`src/rtl/mem_arbiter.sv`:
```
// Two-port arbiter sharing a single-port 1024x32 RAM between the CPU (port 0) and a secondary
// requester. Optional burst locking is built only when MEM_ARB_LOCK_EN is defined.
module mem_arbiter #(
    parameter int unsigned PRIO_MODE = 0,
    parameter int unsigned MAX_BURST = 4
) (
    input  logic        clk,
    input  logic        rst,
    input  logic        req0,
    input  logic        req1,
    input  logic        we0,
    input  logic        we1,
    input  logic [9:0]  addr0,
    input  logic [9:0]  addr1,
    input  logic [31:0] wdata0,
    input  logic [31:0] wdata1,
    input  logic        lock0,
    input  logic        lock1,
    output logic        gnt0,
    output logic        gnt1,
    output logic        rvalid0,
    output logic        rvalid1,
    output logic [31:0] rdata,
    output logic [9:0]  ram_addr,
    output logic [31:0] ram_din,
    output logic        ram_we,
    input  logic [31:0] ram_dout,
    input  logic        cnt_clr,
    output logic [15:0] gcnt0,
    output logic [15:0] gcnt1,
    output logic [15:0] ccnt
);

    logic        last_q;
    logic        rd_q;
    logic        rd_port_q;
    logic [15:0] gcnt0_q;
    logic [15:0] gcnt1_q;
    logic [15:0] ccnt_q;
    logic        pick1;

`ifdef MEM_ARB_LOCK_EN
    localparam logic [3:0] BurstMax = 4'(MAX_BURST);

    logic       locked_q;
    logic       locked_d;
    logic [3:0] burst_q;
    logic [3:0] burst_d;
`else
    logic       unused_lock;
    logic [3:0] unused_cfg;

    assign unused_lock = lock0 ^ lock1;
    assign unused_cfg  = 4'(MAX_BURST);
`endif

    // pick1 only matters when both ports request.
    always_comb begin
        pick1 = (PRIO_MODE != 0) ? 1'b0 : ~last_q;
`ifdef MEM_ARB_LOCK_EN
        if (locked_q) begin
            pick1 = (burst_q < BurstMax) ? last_q : ~last_q;
        end
`endif
        gnt0 = ~rst & req0 & (~req1 | ~pick1);
        gnt1 = ~rst & req1 & (~req0 | pick1);
    end

    always_comb begin
        ram_addr = 10'd0;
        ram_din  = 32'd0;
        ram_we   = 1'b0;
        if (gnt0) begin
            ram_addr = addr0;
            ram_din  = wdata0;
            ram_we   = we0;
        end else if (gnt1) begin
            ram_addr = addr1;
            ram_din  = wdata1;
            ram_we   = we1;
        end
    end

`ifdef MEM_ARB_LOCK_EN
    // Burst count tracks consecutive locked grants to the port held in last_q.
    always_comb begin
        locked_d = locked_q;
        burst_d  = burst_q;
        if (gnt0 | gnt1) begin
            if (gnt1 ? lock1 : lock0) begin
                locked_d = 1'b1;
                if (locked_q && (gnt1 == last_q)) begin
                    burst_d = (burst_q < BurstMax) ? burst_q + 4'd1 : burst_q;
                end else begin
                    burst_d = 4'd1;
                end
            end else begin
                locked_d = 1'b0;
                burst_d  = 4'd0;
            end
        end
    end

    always_ff @(posedge clk) begin
        if (rst) begin
            locked_q <= 1'b0;
            burst_q  <= 4'd0;
        end else begin
            locked_q <= locked_d;
            burst_q  <= burst_d;
        end
    end
`endif

    always_ff @(posedge clk) begin
        if (rst) begin
            last_q    <= 1'b1;
            rd_q      <= 1'b0;
            rd_port_q <= 1'b0;
        end else begin
            if (gnt0 | gnt1) begin
                last_q <= gnt1;
            end
            rd_q      <= (gnt0 & ~we0) | (gnt1 & ~we1);
            rd_port_q <= gnt1;
        end
    end

    always_ff @(posedge clk) begin
        if (rst || cnt_clr) begin
            gcnt0_q <= 16'd0;
            gcnt1_q <= 16'd0;
            ccnt_q  <= 16'd0;
        end else begin
            if (gnt0 && gcnt0_q != 16'hFFFF) begin
                gcnt0_q <= gcnt0_q + 16'd1;
            end
            if (gnt1 && gcnt1_q != 16'hFFFF) begin
                gcnt1_q <= gcnt1_q + 16'd1;
            end
            if (req0 && req1 && ccnt_q != 16'hFFFF) begin
                ccnt_q <= ccnt_q + 16'd1;
            end
        end
    end

    // A return tag captured just before reset is suppressed while rst is high.
    assign rvalid0 = ~rst & rd_q & ~rd_port_q;
    assign rvalid1 = ~rst & rd_q & rd_port_q;
    assign rdata   = (rvalid0 | rvalid1) ? ram_dout : 32'd0;
    assign gcnt0   = gcnt0_q;
    assign gcnt1   = gcnt1_q;
    assign ccnt    = ccnt_q;

endmodule

```
`config.mk`:
```
export PLATFORM = ihp-sg13g2
export DESIGN_NAME = mem_arbiter
export DESIGN_NICKNAME = d
export VERILOG_FILES = /design/src/rtl/mem_arbiter.sv
export SDC_FILE = /design/constraint.sdc
export NUM_CORES = 1
export LEC_CHECK = 0
export BUFFER_PORTS_ARGS = -buffer_cell sg13g2_buf_2
export CAP_MARGIN = 20
export CORE_MARGIN = 20
export CORE_UTILIZATION = 45
export CTS_CLUSTER_SIZE = 4
export DETAILED_ROUTE_END_ITERATION = 6
export PLACE_DENSITY = 0.82
export SLEW_MARGIN = 15
export SYNTH_ARGS = -nofsm -noshare
export SYNTH_HDL_FRONTEND = slang
export SYNTH_SLANG_ARGS = --single-unit
```
`constraint.sdc`:
```
create_clock -name clk -period 1.4 [get_ports clk]
set_input_delay 0.21 -clock clk [delete_from_list [all_inputs] [get_ports clk]]
set_output_delay 0.21 -clock clk [all_outputs]
set_load 0.03 [all_outputs]
```
==> impl_metrics.json, run 1 <==
{
  "n_fill_cell": 679,
  "synthesis.area_mm2": 0.00644,
  "setup_viol": 0,
  "remaining_drc_errors": 0,
  "metal3WireLength_mm": 8.35,
  "avgSynthCellArea_um2": 14.0,
  "antenna-diode-count": 0,
  "grtUsageTotal": 0.108,
  "syn_inst": 461,
  "routabilityCongestion": 0.656,
  "vias": 4501,
  "cap_violations": 0,
  "synth_area_leaders": "dfrbpq_1 (39%), and2_1 (7.5%), a22oi_1 (7.4%)",
  "yosysWarnings": 1,
  "drive_gt1_frac": 0.362,
  "area_growth_pct": 45.4,
  "fanout_violations": 0,
  "drtAntennaViolNets": 0,
  "grt_max_degree": 9,
  "dieArea_mm2": 0.0255,
  "period_share": 0.933,
  "clockRootBuffer": "buf_4",
  "drt-initial-drc-count": 258,
  "vdd_ir_drop_max_mv": 6.58,
  "min_period_ns": 1.31,
  "start_kind": "flip-flop",
  "multi_input_area_mm2": 0.00323,
  "clock_sinks": 51,
  "placed_area_mm2": 0.00911,
  "die_h_um": 160,
  "synth_area_leader_cell": "dfrbpq_1",
  "grt_setup_unrepaired": "no",
  "leakage_nw": 317,
  "max_stage_delay_ns": 0.21,
  "clkTransAtPathRegs_ns": 0.05,
  "grt_pass1_wl_mm": 31.2,
  "outcome": "finished clean",
  "wire_per_inst_um": 26.9,
  "setup.worst_path.end_class": "output port",
  "p_total_mw": 3.06,
  "nWellTaps": 0,
  "coreArea_mm2": 0.0135,
  "final_util": 0.694,
  "netlist.area_leader.share": 0.388,
  "yosysSeqAreaShare": 0.388,
  "hold_class": "in2reg",
  "hold_ws_ns": 0.134,
  "crit_type": "reg2out",
  "r2r_setup_slack_ns": 0.16,
  "synth-seq-cells": 51,
  "cts_htree_levels": 3,
  "hpwl_mm": 18.1,
  "rows": 30,
  "synth_flop_cell": "dfrbpq_1",
  "initial_core_util": 0.477,
  "cp.arrival_ns": 1.10,
  "vias_per_cell": 5.70,
  "final_nets": 912,
  "finClkSkew_ns": 0.00700,
  "wl_mm": 21.3,
  "clkLatencyLatePin_ns": 0.23,
  "tightest_slew_ns": 0.335,
  "critPathMostFrequentCell": "buf_4",
  "cts_tree": "done",
  "routed-wl-metal4_um": 966,
  "crit_slowest_cell": "dfrbpq_2",
  "wl_metal2_mm": 11.9,
  "preCtsSetupSlack_ns": -0.115,
  "maxSlewViolCount": 0,
  "io_pins": 252,
  "firstDrtPassIters": 4,
  "slew-limit-headroom": 0.866,
  "synthDistinctLibCells": 32,
  "cp_max_fo": 8,
  "postLayoutCellArea_mm2": 0.00937,
  "seq_area_mm2": 0.00250,
  "fin_ws_ns": 0.0938,
  "hold_viol": 0,
  "cts_buffers": 9,
  "antenna_found_initial": 0,
  "grt-ovfl-total": 0,
  "die_w_um": 160,
  "cp_cell_sequence": "nand2b_2 > nand2_2 > inv_4 > buf_4 > buf_8 > a22oi_1 > inv_1 > buf_4",
  "power.density_mw_per_mm2": 327,
  "fmax_ghz": 0.766,
  "numPortBuffers": 249,
  "worstPathRequired_ns": 1.19,
  "clockBufferDepth": 2,
  "first_global_vias": 4243
}
[registers in the layout (all words and copies together) (netlist names)]
signal / flops
gcnt0: 16
gcnt1: 16
ccnt: 16
last_q: 1
rd_port_q: 1
rd_q: 1
[Yosys cell counts, types with 4 or more instances]
master and count:
a21oi_1 31, a221oi_1 5, a22oi_1 44, and2_1 53, and3_1 4, and4_1 8, buf_1 20, buf_2 8
buf_8 6, dfrbpq_1 51, inv_1 58, mux2_1 13, nand2_1 12, nand2b_1 4, nand3_1 15, nand4_1 20
nor2_1 30, nor3_1 20, nor4_1 9, nor4_2 4, o21ai_1 19, or3_1 8
[final timing paths]
path	from	endpoint	cells after the start
max reg2reg	gcnt1[6]$_SDFFE_PP0P_	gcnt1[2]$_SDFFE_PP0P_	5
min	we0	rd_q$_SDFF_PP0_	2
min reg2reg	gcnt0[5]$_SDFFE_PP0P_	gcnt0[5]$_SDFFE_PP0P_	2
max	last_q$_SDFFE_PP1P_	ram_addr[1]	8
[metal layers]
metal,part of all wire,track usage,vias to the layer above
Metal5,0.0020,0.000827,-
Metal4,0.045,0.00567,2
Metal3,0.39,0.149,175
Metal2,0.56,0.295,2067
Metal1,-,-,2257
[report_power, final]
group	switching (mW)	internal, mW	total, mW
clock network	0.324	0.248	0.572
logic	0.294	0.222	0.516
registers	0.00452	1.97	1.97
[cells in the final DEF (no fill, tap or decap), drive strengths merged]
master | Yosys | routed
buf | 36 | 310
inv | 59 | 64
and2 | 53 | 53
tiehi | 1 | 51
dfrbpq | 51 | 51
a22oi | 44 | 44
a21oi | 31 | 31
nor2 | 30 | 30
nand4 | 20 | 20
nor3 | 20 | 20
o21ai | 19 | 19
nand3 | 15 | 15
nand2 | 15 | 15
mux2 | 13 | 13
nor4 | 13 | 13
or3 | 10 | 10
and4 | 8 | 8
a221oi | 5 | 5
nor2b | 5 | 5
and3 | 4 | 4
nand2b | 4 | 4
or2 | 3 | 3
nand3b | 1 | 1
or4 | 1 | 1
[critical path: cells and delay by family (launching register included)]
family	cells	cell delay, ns
compound gates	1	0.07
flops	1	0.21
simple gates	2	0.17
buf+inv	5	0.43
[metrics by stage]
step                cells  TNS (ns)
floorplan             511         0
global placement      770         0
detailed placement    772    -0.523
CTS                   786         0
global route          790         0
finish                790         0
[final cells by class]
cell class	count	area share
multi-input combinational	314	0.345
clock inverter	5	0.00291
sequential	51	0.267
timing repair buffer	301	0.297
clock buffer	9	0.0139
tie	51	0.0395
inverter	59	0.0354
[cell families (layout without fill, tap and decap cells)]
logic type | Yosys count | in the layout | synth area share
simple gates | 202 | 202 | 0.307
compound gates | 99 | 99 | 0.156
buf+inv | 95 | 374 | 0.111
flops | 51 | 51 | 0.388
mux | 13 | 13 | 0.0366
other cells | 1 | 51 | 0.00113
[what timing repair did]
| item | 4_1_cts | 5_1_grt |
|---|---|---|
| hold buffers | 0 | 0 |
| resized for setup | 3 | 13 |
| setup buffers | 0 | 4 |
| endpoints found under the setup margin | 8 | 28 |
(Power assumes the default switching activity.)
==> run 2, diff against run 1 <==
--- a/config.mk
+++ b/config.mk
@@ -11,7 +11,7 @@
 export CORE_UTILIZATION = 45
 export CTS_CLUSTER_SIZE = 4
 export DETAILED_ROUTE_END_ITERATION = 6
-export PLACE_DENSITY = 0.82
+export PLACE_DENSITY_LB_ADDON = 0.08
 export SLEW_MARGIN = 15
 export SYNTH_ARGS = -nofsm -noshare
 export SYNTH_HDL_FRONTEND = slang
==> run 2 against run 1 <==
  * Via count up 1.2%
  * Register-to-register slack worse by 0.03 ns
  * Setup slack worse by 0.016 ns
  * Sequential power about the same
  * Clock power up 0.7%
  * Flip-flop and latch count unchanged
  * Hold slack worse by 0.017 ns
  * Core utilization down 0.11 points
  * Critical path depth unchanged
  * First-iteration DRC count up 3.9%
  * Critical path type unchanged
  * Highest routed layer unchanged
==> impl_metrics.json, run 2 (same netlist as run 1, synthesis figures left out) <==
{
  "outcome": "finished clean",
  "finClkSkew_ns": 0.00431,
  "drive_gt1_frac": 0.361,
  "maxSlewViolCount": 0,
  "tightest_slew_ns": 0.375,
  "net-switching-power_mw": 0.627,
  "r2r_setup_slack_ns": 0.13,
  "firstDrtPassIters": 4,
  "first_global_vias": 4209,
  "r2r-end": "gcnt1[0]$_SDFFE_PP0P_",
  "antenna_found_initial": 0,
  "initial_core_util": 0.477,
  "clockRootBuffer": "buf_4",
  "timing.rr.start": "gcnt1[10]$_SDFFE_PP0P_",
  "die_h_um": 160,
  "routabilityCongestion": 0.674,
  "drt-initial-drc-count": 268,
  "vias": 4557,
  "cap_violations": 0,
  "rows": 30,
  "io_pins": 252,
  "worstPathRequired_ns": 1.19,
  "crit_type": "reg2out",
  "hold_class": "in2reg",
  "setup_tns_ns": 0,
  "fmax_ghz": 0.757,
  "vdd_ir_drop_max_mv": 8.32,
  "clockBufferDepth": 2,
  "internal_power_mw": 2.44,
  "coreArea_mm2": 0.0135,
  "grt-ovfl-total": 0,
  "nWellTaps": 0,
  "vias_per_cell": 5.77,
  "cts_buffers": 9,
  "grt_pass1_wl_mm": 31.6,
  "clock_sinks": 51,
  "final_nets": 912,
  "fanout_violations": 0,
  "crit_path_start": "last_q$_SDFFE_PP1P_",
  "fin_ws_ns": 0.0782,
  "grt_max_degree": 9,
  "numPortBuffers": 249,
  "cts_tree": "done",
  "n_fill_cell": 709,
  "clkLatencyLatePin_ns": 0.24,
  "cts_htree_levels": 3,
  "die_w_um": 160,
  "swShare": 0.204,
  "layout_commonest_cell": "buf_2",
  "hpwl_mm": 18.6,
  "slew-limit-headroom": 0.851,
  "hold_start": "we0",
  "drtAntennaViolNets": 0,
  "hold_viol": 0,
  "final_cell_mix": "buf_2 (248), inv_1 (62), and2_1 (53)",
  "leakage_nw": 310,
  "min_period_ns": 1.32,
  "power.density_mw_per_mm2": 328,
  "period_share": 0.944,
  "dieArea_mm2": 0.0255,
  "setup_viol": 0,
  "grt_setup_unrepaired": "yes",
  "area_growth_pct": 45.2,
  "grtUsageTotal": 0.111,
  "crit_path_end": "ram_din[25]",
  "antenna-diode-count": 0,
  "cp.arrival_ns": 1.11,
  "start_kind": "flip-flop",
  "preCtsSetupSlack_ns": 0.0500,
  "setup.worst_path.end_class": "output port",
  "clkTransAtPathRegs_ns": 0.05,
  "p_seq_frac": 0.644,
  "wire_per_inst_um": 27.6,
  "p_comb_frac": 0.168,
  "remaining_drc_errors": 0,
  "wl_mm": 21.8,
  "clockPowerShare": 0.188,
  "r2r_cells": 4,
  "cp_max_fo": 6
}
-- run 2: final cells by class --
type                       count  area (um2)  area share
multi-input combinational    314        3230       0.345
timing repair buffer         301        2770       0.296
sequential                    51        2500       0.267
tie                           51         370      0.0396
inverter                      59         328      0.0351
clock buffer                   9         131      0.0140
clock inverter                 5        27.2     0.00291
-- run 2: stage by stage --
| stage | instance area (um2) | hold WS, ns | power, mW | utilization | std cells |
|---|---|---|---|---|---|
| floorplan | 6800 | 0.291 | 2.26 | - | 511 |
| global placement | 9100 | 0.298 | 2.48 | 0.674 | 775 |
| detailed placement | 9100 | 0.302 | 2.50 | 0.674 | 775 |
| CTS | 9280 | 0.106 | 3.07 | 0.688 | 789 |
| global route | 9350 | 0.0954 | 3.17 | 0.693 | 790 |
| finish | 9350 | 0.117 | 3.07 | 0.693 | 790 |
-- run 2: worst min-delay path by stage --
| stage | cells past startpoint | end | slack [ns] |
|---|---|---|---|
| final | 2 | rd_q$_SDFF_PP0_ | 0.12 |
| after global routing | 2 | rd_q$_SDFF_PP0_ | 0.1 |
| after CTS | 2 | rd_q$_SDFF_PP0_ | 0.11 |
| after detailed placement | 2 | gcnt0[5]$_SDFFE_PP0P_ | 0.30 |
| after global placement | 2 | gcnt0[5]$_SDFFE_PP0P_ | 0.30 |
| after floorplan | 1 | rd_q$_SDFF_PP0_ | 0.29 |
-- run 2: power groups by stage --
stage / sequential, mW / combinational (mW) / clock (mW)
CTS: 1.97 / 0.500 / 0.596
floorplan: 2.00 / 0.254 / 0
detailed placement: 2.00 / 0.494 / 0
global placement: 2.00 / 0.483 / 0
finish: 1.97 / 0.516 / 0.576
global route: 1.97 / 0.551 / 0.645
-- run 2: critical path: stages, from the launching register on --
cell,delay [ns]
dfrbpq_2,0.21
nand2b_2,0.11
nand2_2,0.07
inv_4,0.05
buf_4,0.11
buf_8,0.08
a22oi_1,0.07
inv_1,0.06
buf_4,0.11
-- run 2: per-layer routing --
metal	GRT usage	wire length, um
Metal5	0.000827	39
Metal4	0.00390	1200
Metal3	0.150	8180
Metal2	0.310	12400
-- run 2: what timing repair did --
| action | in CTS | in global routing |
|---|---|---|
| resized for setup | 6 | 11 |
| setup buffers | 0 | 1 |
| pin swaps | 0 | 2 |
| endpoints found under the setup margin | 21 | 42 |
| hold endpoints to repair | 0 | 0 |
| hold buffers | 0 | 0 |
==> run 3, diff against run 2 <==
--- a/config.mk
+++ b/config.mk
@@ -12,6 +12,7 @@
 export CTS_CLUSTER_SIZE = 4
 export DETAILED_ROUTE_END_ITERATION = 6
 export PLACE_DENSITY_LB_ADDON = 0.08
+export SETUP_SLACK_MARGIN = 0.2
 export SLEW_MARGIN = 15
 export SYNTH_ARGS = -nofsm -noshare
 export SYNTH_HDL_FRONTEND = slang
==> run 3 against run 2 <==
  * Core utilization up 7.0 points
  * Non-clock buffer count up 36
  * Hold slack better by 0.0020 ns
  * Fmax down 1.3%
  * Critical path depth unchanged
  * Sequential share of layout area down 2.3 points
  * Combinational power up 17%
  * Final cell count up 4.8%
  * Routed wire length up 3.5%
  * Die area unchanged
  * Sequential power about the same
  * Critical path type unchanged
  * Largest cell class is now buffers
  * Highest routed layer is now Metal4
==> impl_metrics.json, run 3 (same netlist as run 1, synthesis figures left out) <==
{
  "start_kind": "flip-flop",
  "finClkSkew_ns": 0.00700,
  "dpl.cell_count": 770,
  "placed_area_mm2": 0.00907,
  "firstDrtPassIters": 4,
  "initial_core_util": 0.477,
  "clkTransAtPathRegs_ns": 0.05,
  "vias": 4596,
  "maxSlewViolCount": 0,
  "antenna-diode-count": 0,
  "vdd_ir_drop_max_mv": 4.49,
  "cts_buffers": 9,
  "hold_ws_ns": 0.119,
  "fin_ws_ns": 0.0608,
  "dieArea_mm2": 0.0255,
  "numPortBuffers": 249,
  "setup_viol": 0,
  "clkLatencyLatePin_ns": 0.24,
  "hold_start": "we0",
  "drtAntennaViolNets": 0,
  "final_cell_mix": "buf_2 (228), inv_1 (62), buf_1 (57)",
  "crit_type": "reg2out",
  "hold_class": "in2reg",
  "clockBufferDepth": 2,
  "final_nets": 948,
  "min_period_ns": 1.34,
  "clock_sinks": 51,
  "clockRootBuffer": "buf_4",
  "grt_setup_unrepaired": "yes",
  "r2r-end": "gcnt0[10]$_SDFFE_PP0P_",
  "routabilityCongestion": 0.704,
  "coreArea_mm2": 0.0135,
  "fanout_violations": 0,
  "nWellTaps": 0,
  "hpwl_mm": 18.2,
  "tightest_slew_ns": 0.262,
  "die_h_um": 160,
  "worstPathRequired_ns": 1.19,
  "wl_mm": 22.5,
  "crit_slowest_cell": "dfrbpq_2",
  "setup.worst_path.end_class": "output port",
  "layout_commonest_cell": "buf_2",
  "slew-limit-headroom": 0.895,
  "drive_gt1_frac": 0.397,
  "period_share": 0.957,
  "grt_pass1_wl_mm": 31.5,
  "power.density_mw_per_mm2": 308,
  "timing.rr.start": "last_q$_SDFFE_PP1P_",
  "r2r_cells": 10,
  "preCtsSetupSlack_ns": 0.0499,
  "wire_per_inst_um": 27.2,
  "min_to": "rd_q$_SDFF_PP0_",
  "grt_max_degree": 9,
  "hold_depth": 2,
  "first_global_vias": 4203,
  "grt-ovfl-total": 0,
  "setup_tns_ns": 0,
  "leakage_nw": 279,
  "postLayoutCellArea_mm2": 0.0103,
  "outcome": "finished clean",
  "cp_max_fo": 8,
  "area_growth_pct": 59.8,
  "cp_cell_sequence": "nand2b_2 > nand2_2 > inv_4 > buf_16 > buf_2 > a22oi_1 > inv_1 > buf_8",
  "rows": 30,
  "vias_per_cell": 5.55,
  "hold_viol": 0,
  "crit_buf_inv": 5,
  "cp.arrival_ns": 1.13,
  "max_stage_delay_ns": 0.20,
  "cts_tree": "done",
  "stdcell_count": 828,
  "cts_htree_levels": 3,
  "cap_violations": 0,
  "fmax_ghz": 0.747,
  "grtUsageTotal": 0.111,
  "remaining_drc_errors": 0,
  "path_delay_family": "buffers and inverters",
  "r2r_setup_slack_ns": 0.15,
  "io_pins": 252,
  "die_w_um": 160,
  "antenna_found_initial": 0,
  "drt-initial-drc-count": 277
}
[run 3: cell type report]
| cell class | count | area, um2 |
|---|---|---|
| Inverter | 59 | 332 |
| Sequential cell | 51 | 2520 |
| Timing Repair Buffer | 337 | 3570 |
| Multi-Input combinational cell | 314 | 3330 |
| Clock inverter | 5 | 27.2 |
| Tie cell | 51 | 370 |
| Clock buffer | 11 | 145 |
| Fill cell | 621 | 3210 |
[run 3: what timing repair did]
| action | in CTS | in global routing |
|---|---|---|
| hold endpoints to repair | 0 | 0 |
| hold buffers | 0 | 0 |
| endpoints found under the setup margin | 88 | 107 |
| pin swaps | 11 | 26 |
| gates resized for setup | 67 | 45 |
| setup buffers | 6 | 36 |
[run 3: power breakdown]
group	total, mW	switching [mW]	internal, mW
logic	0.603	0.309	0.294
clock network	0.592	0.329	0.264
registers	1.97	0.00384	1.97
total	3.17	0.641	2.53
[run 3: through the flow]
stage / utilization / power [mW]
final: 0.763 / 3.17
after global routing: 0.763 / 3.27
after detailed placement: 0.672 / 2.49
after CTS: 0.715 / 3.13
after global placement: 0.672 / 2.48
after floorplan: - / 2.26
[run 3: routing by layer]
metal   part of all wire  vias up  global-route usage  routed length [um]
Metal1                 -     2324                   -                   -
Metal2              0.57     2082               0.307               12800
Metal3              0.37      190               0.151                8310
Metal4             0.063        0             0.00656                1430
Metal5                 0        -                   0                   0
[run 3: how the worst max path moves through the flow]
stage / start / end / depth (start not counted)
6_report: last_q$_SDFFE_PP1P_ / ram_din[11] / 8
5_1_grt: last_q$_SDFFE_PP1P_ / ram_din[11] / 8
2_1_floorplan: ccnt[1]$_SDFFE_PP0P_ / ccnt[12]$_SDFFE_PP0P_ / 5
4_1_cts: last_q$_SDFFE_PP1P_ / ram_din[3] / 8
3_3_place_gp: req1 / ram_addr[4] / 9
3_5_place_dp: req1 / ram_addr[7] / 9
